<file path="config.mk">
export PLATFORM = ihp-sg13g2
export DESIGN_NAME = beep_scheduler_flat
export DESIGN_NICKNAME = d
export VERILOG_FILES = /design/src/rtl/beep_pkg.sv /design/src/rtl/beep_scheduler_if.sv /design/src/rtl/beep_tone_gen.sv /design/src/rtl/beep_scheduler.sv /design/src/flat_wrapper.sv
export SDC_FILE = /design/constraint.sdc
export NUM_CORES = 1
export LEC_CHECK = 0
export ABC_AREA = 1
export BUFFER_PORTS_ARGS = -buffer_cell sg13g2_buf_1
export CAP_MARGIN = 20
export CORE_MARGIN = 22
export CORE_UTILIZATION = 60
export CTS_CLUSTER_SIZE = 6
export DETAILED_ROUTE_END_ITERATION = 10
export MAX_ROUTING_LAYER = Metal4
export PLACE_DENSITY = 0.92
export SLEW_MARGIN = 10
export SYNTH_ARGS = -nofsm -noshare
export SYNTH_HDL_FRONTEND = slang
export SYNTH_HIERARCHICAL = 1
export SYNTH_SLANG_ARGS = --single-unit
</file>
<file path="constraint.sdc">
create_clock -name sys_clk -period 2.1 [get_ports sys_clk]
set_input_delay 0.21 -clock sys_clk [delete_from_list [all_inputs] [get_ports sys_clk]]
set_output_delay 0.21 -clock sys_clk [all_outputs]
set_load 0.005 [all_outputs]
</file>
<file path="src/rtl/beep_pkg.sv">
// Shared types for the beep scheduler: FSM encoding, requester indices and the
// fixed per-requester beep pattern table.
package beep_pkg;

    typedef enum logic [1:0] {
        ST_IDLE = 2'd0,
        ST_ON   = 2'd1,
        ST_OFF  = 2'd2
    } state_e;

    localparam int NUM_REQ    = 3;
    localparam int REQ_KEY    = 0;
    localparam int REQ_DOUBLE = 1;
    localparam int REQ_LONG   = 2;

    typedef struct packed {
        logic [1:0] beeps;
        logic       is_long;
    } pattern_t;

    function automatic pattern_t pattern_of(input logic [NUM_REQ-1:0] sel);
        pattern_t p;
        p.beeps   = 2'd1;
        p.is_long = 1'b0;
        if (sel[REQ_LONG]) begin
            p.beeps   = 2'd1;
            p.is_long = 1'b1;
        end else if (sel[REQ_DOUBLE]) begin
            p.beeps   = 2'd2;
            p.is_long = 1'b0;
        end
        return p;
    endfunction

    // One-hot of the highest set bit; the later loop iterations win.
    function automatic logic [NUM_REQ-1:0] pick_highest(input logic [NUM_REQ-1:0] pend);
        logic [NUM_REQ-1:0] g;
        g = '0;
        for (int i = 0; i < NUM_REQ; i++) begin
            if (pend[i]) begin
                g    = '0;
                g[i] = 1'b1;
            end
        end
        return g;
    endfunction

endpackage

</file>
<file path="src/rtl/beep_scheduler_if.sv">
// Request/grant and buzzer signals of the beep scheduler, plus a debug view of its FSM.
interface beep_scheduler_if;
    import beep_pkg::*;

    // req bits are one-cycle pulses that are remembered until served; grant is a
    // one-hot one-cycle pulse naming the requester whose pattern starts next.
    logic [NUM_REQ-1:0] req;
    logic               mute;
    logic               abort;
    logic [NUM_REQ-1:0] grant;
    logic               busy;
    logic               beep;
    state_e             dbg_state;

    modport master (output req, mute, abort, input grant, busy, beep, dbg_state);
    modport slave  (input req, mute, abort, output grant, busy, beep, dbg_state);

endinterface

</file>
<file path="src/rtl/beep_tone_gen.sv">
// Square-wave (or constant) buzzer drive; the waveform restarts high whenever run rises.
module beep_tone_gen #(
    parameter int TONE_HALF = 50_000,
    parameter int TONE_EN   = 1
) (
    input  logic clk,
    input  logic rst,
    input  logic run,
    input  logic mute,
    output logic beep
);

    localparam int CW = $clog2(TONE_HALF + 1);

    logic [CW-1:0] cnt_q, cnt_d;
    logic          lvl_q, lvl_d;
    logic          run_q;
    logic          beep_q, beep_d;

    always_comb begin
        cnt_d = '0;
        lvl_d = 1'b1;
        if (run && run_q) begin
            if (cnt_q == CW'(TONE_HALF - 1)) begin
                cnt_d = '0;
                lvl_d = ~lvl_q;
            end else begin
                cnt_d = cnt_q + CW'(1);
                lvl_d = lvl_q;
            end
        end
        beep_d = run && !mute && ((TONE_EN != 0) ? lvl_d : 1'b1);
    end

    always_ff @(posedge clk) begin
        if (rst) begin
            cnt_q  <= '0;
            lvl_q  <= 1'b0;
            run_q  <= 1'b0;
            beep_q <= 1'b0;
        end else begin
            cnt_q  <= cnt_d;
            lvl_q  <= lvl_d;
            run_q  <= run;
            beep_q <= beep_d;
        end
    end

    assign beep = beep_q;

endmodule

</file>
<file path="src/rtl/beep_scheduler.sv">
// Priority beep scheduler: latches request pulses and plays one fixed beep pattern
// at a time, non-preemptive, with exact ON/OFF timing counted from each state entry.
module beep_scheduler
    import beep_pkg::*;
#(
    parameter int UNIT_CNT  = 200_000,
    parameter int TONE_HALF = 50_000,
    parameter int TONE_EN   = 1,
    parameter int SHORT_MS  = 100,
    parameter int LONG_MS   = 500,
    parameter int GAP_MS    = 100
) (
    input  logic              sys_clk,
    input  logic              sys_rst,
    beep_scheduler_if.slave   bus
);

    localparam int MAX_ON = (LONG_MS > SHORT_MS) ? LONG_MS : SHORT_MS;
    localparam int MAX_MS = (GAP_MS > MAX_ON) ? GAP_MS : MAX_ON;
    localparam int UW     = $clog2(UNIT_CNT + 1);
    localparam int MW     = $clog2(MAX_MS + 1);

    state_e             state_q, state_d;
    logic [NUM_REQ-1:0] pending_q, pending_d;
    logic [NUM_REQ-1:0] grant_q, grant_d;
    logic               busy_q, busy_d;
    logic [1:0]         beeps_q, beeps_d;
    logic               long_q, long_d;
    logic [UW-1:0]      unit_q, unit_d;
    logic [MW-1:0]      ms_q, ms_d;

    logic [NUM_REQ-1:0] pick;
    logic [NUM_REQ-1:0] served;
    pattern_t           pat;
    logic               unit_last;
    logic               take;
    logic [MW-1:0]      on_last;

    always_comb begin
        state_d   = state_q;
        beeps_d   = beeps_q;
        long_d    = long_q;
        grant_d   = '0;
        served    = '0;
        take      = 1'b0;
        pick      = pick_highest(pending_q);
        pat       = pattern_of(pick);
        unit_last = (unit_q == UW'(UNIT_CNT - 1));
        on_last   = long_q ? MW'(LONG_MS - 1) : MW'(SHORT_MS - 1);
        unit_d    = unit_last ? '0 : unit_q + UW'(1);
        ms_d      = unit_last ? ms_q + MW'(1) : ms_q;

        case (state_q)
            ST_IDLE: begin
                unit_d = '0;
                ms_d   = '0;
                // The grant pulse occupies one IDLE cycle; ON follows it.
                if (grant_q != '0) begin
                    state_d = ST_ON;
                end else begin
                    take = (pending_q != '0);
                end
            end
            ST_ON: begin
                if (unit_last && ms_q == on_last) begin
                    state_d = ST_OFF;
                    unit_d  = '0;
                    ms_d    = '0;
                    beeps_d = beeps_q - 2'd1;
                end
            end
            ST_OFF: begin
                if (unit_last && ms_q == MW'(GAP_MS - 1)) begin
                    unit_d = '0;
                    ms_d   = '0;
                    if (beeps_q != '0) begin
                        state_d = ST_ON;
                    end else begin
                        state_d = ST_IDLE;
                        take    = (pending_q != '0);
                    end
                end
            end
            default: begin
                state_d = ST_IDLE;
                unit_d  = '0;
                ms_d    = '0;
            end
        endcase

        if (take) begin
            served  = pick;
            grant_d = pick;
            beeps_d = pat.beeps;
            long_d  = pat.is_long;
        end

        // A req pulse landing on its own service cycle stays pending.
        pending_d = (pending_q & ~served) | bus.req;

        if (bus.abort) begin
            state_d   = ST_IDLE;
            pending_d = '0;
            grant_d   = '0;
            beeps_d   = '0;
            unit_d    = '0;
            ms_d      = '0;
        end

        busy_d = (state_d != ST_IDLE);
    end

    always_ff @(posedge sys_clk) begin
        if (sys_rst) begin
            state_q   <= ST_IDLE;
            pending_q <= '0;
            grant_q   <= '0;
            busy_q    <= 1'b0;
            beeps_q   <= '0;
            long_q    <= 1'b0;
            unit_q    <= '0;
            ms_q      <= '0;
        end else begin
            state_q   <= state_d;
            pending_q <= pending_d;
            grant_q   <= grant_d;
            busy_q    <= busy_d;
            beeps_q   <= beeps_d;
            long_q    <= long_d;
            unit_q    <= unit_d;
            ms_q      <= ms_d;
        end
    end

    beep_tone_gen #(
        .TONE_HALF (TONE_HALF),
        .TONE_EN   (TONE_EN)
    ) u_tone (
        .clk  (sys_clk),
        .rst  (sys_rst),
        .run  (state_d == ST_ON),
        .mute (bus.mute),
        .beep (bus.beep)
    );

    assign bus.grant     = grant_q;
    assign bus.busy      = busy_q;
    assign bus.dbg_state = state_q;

endmodule

</file>
<file path="src/flat_wrapper.sv">
// flat-port wrapper written by rule: the top's interface ports become plain ports
module beep_scheduler_flat import beep_pkg::*;
#(
    parameter int UNIT_CNT  = 200_000,
    parameter int TONE_HALF = 50_000,
    parameter int TONE_EN   = 1,
    parameter int SHORT_MS  = 100,
    parameter int LONG_MS   = 500,
    parameter int GAP_MS    = 100
)
  (sys_clk, sys_rst, bus_req, bus_mute, bus_abort, bus_grant, bus_busy, bus_beep, bus_dbg_state);
  beep_scheduler_if bus_i ();
  input  logic sys_clk;
  input  logic sys_rst;
  input wire logic [$bits(bus_i.req)-1:0] bus_req;
  input wire logic [$bits(bus_i.mute)-1:0] bus_mute;
  input wire logic [$bits(bus_i.abort)-1:0] bus_abort;
  output wire logic [$bits(bus_i.grant)-1:0] bus_grant;
  output wire logic [$bits(bus_i.busy)-1:0] bus_busy;
  output wire logic [$bits(bus_i.beep)-1:0] bus_beep;
  output wire logic [$bits(bus_i.dbg_state)-1:0] bus_dbg_state;
  assign bus_i.req = bus_req;
  assign bus_i.mute = bus_mute;
  assign bus_i.abort = bus_abort;
  assign bus_grant = bus_i.grant;
  assign bus_busy = bus_i.busy;
  assign bus_beep = bus_i.beep;
  assign bus_dbg_state = bus_i.dbg_state;
  beep_scheduler #(.UNIT_CNT(UNIT_CNT), .TONE_HALF(TONE_HALF), .TONE_EN(TONE_EN), .SHORT_MS(SHORT_MS), .LONG_MS(LONG_MS), .GAP_MS(GAP_MS)) u_core (.sys_clk(sys_clk), .sys_rst(sys_rst), .bus(bus_i));
endmodule
</file>
==> flow_metrics.tcl <==
set metrics [dict create \
    synthTopCellsByArea "dfrbpq_1, nor2_1, nor3_1" \
    tightest_slew_ps 250 \
    finalCriticalPeriod_ps 1900 \
    viasPerCell 5.36 \
    pwr-share-seq_pct 61.8 \
    p_comb_share_pct 1.9 \
    slew_headroom_pct 90.0 \
    vdd_drop_max_mv 4.69 \
    yosys.area_share.simple_pct 34.6 \
    antenna_cells 0 \
    layout_worst_path_cycle_share_pct 90.4 \
    power_density_nw_per_um2 399 \
    power_switching_mw 0.345 \
    holdBufCountCts 0 \
    p_int_mw 2.10 \
    hp-class "input port to register" \
    dr_wl_metal4_um 482 \
    r2r_cells 15 \
    netlist-cell-type-count 27 \
    finalHoldViolCount 0 \
    criticalPathCategory "register to register" \
    synth_flop_cell "dfrbpq_1" \
    wl_metal2_mm 4.30 \
    dieHeight_um 137 \
    cts_buffers 17 \
    firstDrtPassIters 4 \
    status "complete, but fails checks" \
    busiest_layer "Metal2" \
    synth_compound_area_share_pct 3.59 \
    num_vias 2338 \
    grt_usage_pct 8.62 \
    muxShareOfSynthArea_pct 0 \
    std_cell_rows 24 \
    grt_use_metal2_pct 17.2 \
    drt_iter0_drc 159 \
    avgRoutedWirePerCell_um 17.5 \
    ant_nets 0 \
    cts_max_path_buffers 2 \
    metal4_usage_pct 0.130 \
    fill_cells 355 \
    finClkSkew_ps 3.45 \
    yosysMostFrequentCell "nor2_1" \
    p_leak_nw 173 \
    synth_cells 339 \
    wirelength_mm 7.63 \
    overflow 0 \
    synth_comb_area_leader "simple AND/OR/NAND/NOR gates" \
    drive_gt1_share_pct 9.40 \
    nNetsFinal 439 \
    cts.sinks 58 \
    fp.coreArea_um2 8360 \
    p_clk_share_pct 36.4 \
    dieArea_um2 18700 \
    synth_largest_area_cell "dfrbpq_1" \
    initial_utilization_pct 61.6 \
    grt_max_degree 17 \
    cp_slowest_cell "dfrbpq_1" \
    ys_warn_count 5 \
    whs_ps 32.7 \
    remaining_drc_errors 0 \
    grt_use_metal3_pct 8.56 \
    cts_tree "built" \
    fanout_violations 1 \
    die_x_um 137 \
    portBuffers 13 \
    cp_cell_sequence "nand2_2 -> nor3_2 -> nand2_2 -> nor2b_2 -> nand3_1 -> nor3_2 -> nand3_1 -> nand3_1 -> nand2_1 -> inv_1 -> nand2_1 -> nor2_1 -> nand2_2 -> buf_2 -> nor3_1" \
    synth_commonest_cells "nor2_1, dfrbpq_1, inv_1, nor3_1, nand2_1" \
    num_tap_cells 0 \
    crit_fanout 8 \
    synth-xor-area-share_pct 0.564 \
    swShare_pct 14.1 \
    rsz0062_at_grt "false" \
    syn_area_per_cell_um2 15.2 \
    dp_hpwl_mm 5.82 \
    maxCapViolCount 0 \
    violations "max-fanout violations" \
    synth-seq-cells 58 \
    setup_viol 0 \
    clockRootBuffer "buf_4" \
    fin_area_um2 6120 \
    seq_area_frac_synth_pct 55.2 \
    maxSlewViolCount 0 \
    critPathRequiredTime_ps 2290 \
    route.metal3.wl_mm 2.85 \
    clock.fmax_mhz 527 \
    fin_total_pwr_mw 2.44 \
    clk_pin_slew_ps 30 \
    startpoint_type "register" \
    clk_latency_ps 320 \
    htreeDepth 4 \
    crit_path_end_kind "register" \
    grt_pass1_vias 2257 \
    ios 14 \
    arrival_ps 2080 \
    area_delta_synth_final_pct 18.8 \
    hold_path_depth 2 \
    syn_area_um2 5150 \
    cpPeakStageDelay_ps 200 \
    grt_first_pass_wirelength_mm 12.6 \
    gp_congestion 0.584 \
    yosysTopAreaCellShare_pct 55.2 \
    setup_tns_ps 0 \
    dpl-instance-area_um2 5660 \
    antenna_found_initial 0 \
]
[placed cells by master, fill, tap and decap left out]
master	count
nor4_1	2
nor3_1	39
nand2b_1	4
nand2_1	35
o21ai_1	4
a22oi_1	1
or3_1	2
a21oi_1	11
nor3_2	7
nand2b_2	2
dfrbpq_1	58
nor2b_2	5
nand3_1	12
a21o_1	3
buf_4	1
xnor2_1	1
buf_8	16
xor2_1	1
and3_1	1
inv_1	58
nor2b_1	3
nand3b_1	2
and2_1	2
nor2_2	2
nor2_1	71
buf_2	1
nand2_2	7
nand4_1	8
buf_1	19
tiehi	58
[worst max-delay path: cells and delay by family (launching register included)]
family | cells | cell delay (ps)
flip-flops | 1 | 200
AND/OR/NAND/NOR | 13 | 1340
buffers and inverters | 2 | 200
[cell type report]
type	count	area (um^2)	area share, %
Sequential cell	58	2840	46.4
Multi-Input combinational cell	225	2000	32.8
Tie cell	58	421	6.88
Clock buffer	17	392	6.40
Inverter	52	283	4.62
Timing Repair Buffer	20	147	2.40
Clock inverter	6	32.7	0.533
[layer usage]
metal / vias up / share of wire [%]
Metal1: 1267 / -
Metal5: - / 0
Metal4: 0 / 6.3
Metal2: 987 / 56
Metal3: 84 / 37
[through the flow]
stage | std cells | utilization, % | setup WS [ps]
5_1_grt | 436 | 73.2 | 3.81
2_1_floorplan | 395 | - | 485
3_5_place_dp | 409 | 67.7 | 90.5
3_3_place_gp | 409 | 67.7 | 301
6_report | 436 | 73.2 | 202
4_1_cts | 432 | 72.8 | 80.2
[sequential cells by signal (all words and copies together), names as in the netlist, 2 cells and up]
register and count:
u_core/pending_q 3, u_core/ms_q 9, u_core/bus.grant 3, u_core/unit_q 18, u_core/beeps_q 2, u_core/u_tone/cnt_q 16, u_core/bus.dbg_state 2
[logic make-up after synthesis]
kind of cell	count (synthesis)
DFF	58
buffers and inverters	54
and+or+nand+nor	204
AOI/OAI and AO/OA	19
other	2
xor gates and xnor gates	2
[worst paths after layout]
| check | start | endpoint | slack [ps] |
|---|---|---|---|
| max | u_core/unit_q[0]$_SDFF_PP0_ | u_core/u_tone/cnt_q[5]$_SDFF_PP0_ | 200 |
| min | bus_mute | u_core/u_tone/beep$_SDFF_PP0_ | 30 |
| max reg2reg | u_core/unit_q[0]$_SDFF_PP0_ | u_core/u_tone/cnt_q[5]$_SDFF_PP0_ | 200 |
| min reg2reg | u_core/unit_q[0]$_SDFF_PP0_ | u_core/unit_q[0]$_SDFF_PP0_ | 280 |
[power by group through the flow]
| stage | sequential (mW) | combinational [mW] | clock, mW |
|---|---|---|---|
| 2_1_floorplan | 1.52 | 0.0311 | 0 |
| 3_3_place_gp | 1.52 | 0.0400 | 0 |
| 3_5_place_dp | 1.52 | 0.0418 | 0 |
| 4_1_cts | 1.51 | 0.0427 | 0.906 |
| 5_1_grt | 1.51 | 0.0520 | 0.952 |
| 6_report | 1.51 | 0.0453 | 0.888 |
[timing repair]
action / in CTS / in global routing
setup buffers: 0 / 4
gates resized for setup: 0 / 3
setup endpoints to repair: 0 / 10
(Power assumes the default switching activity.)
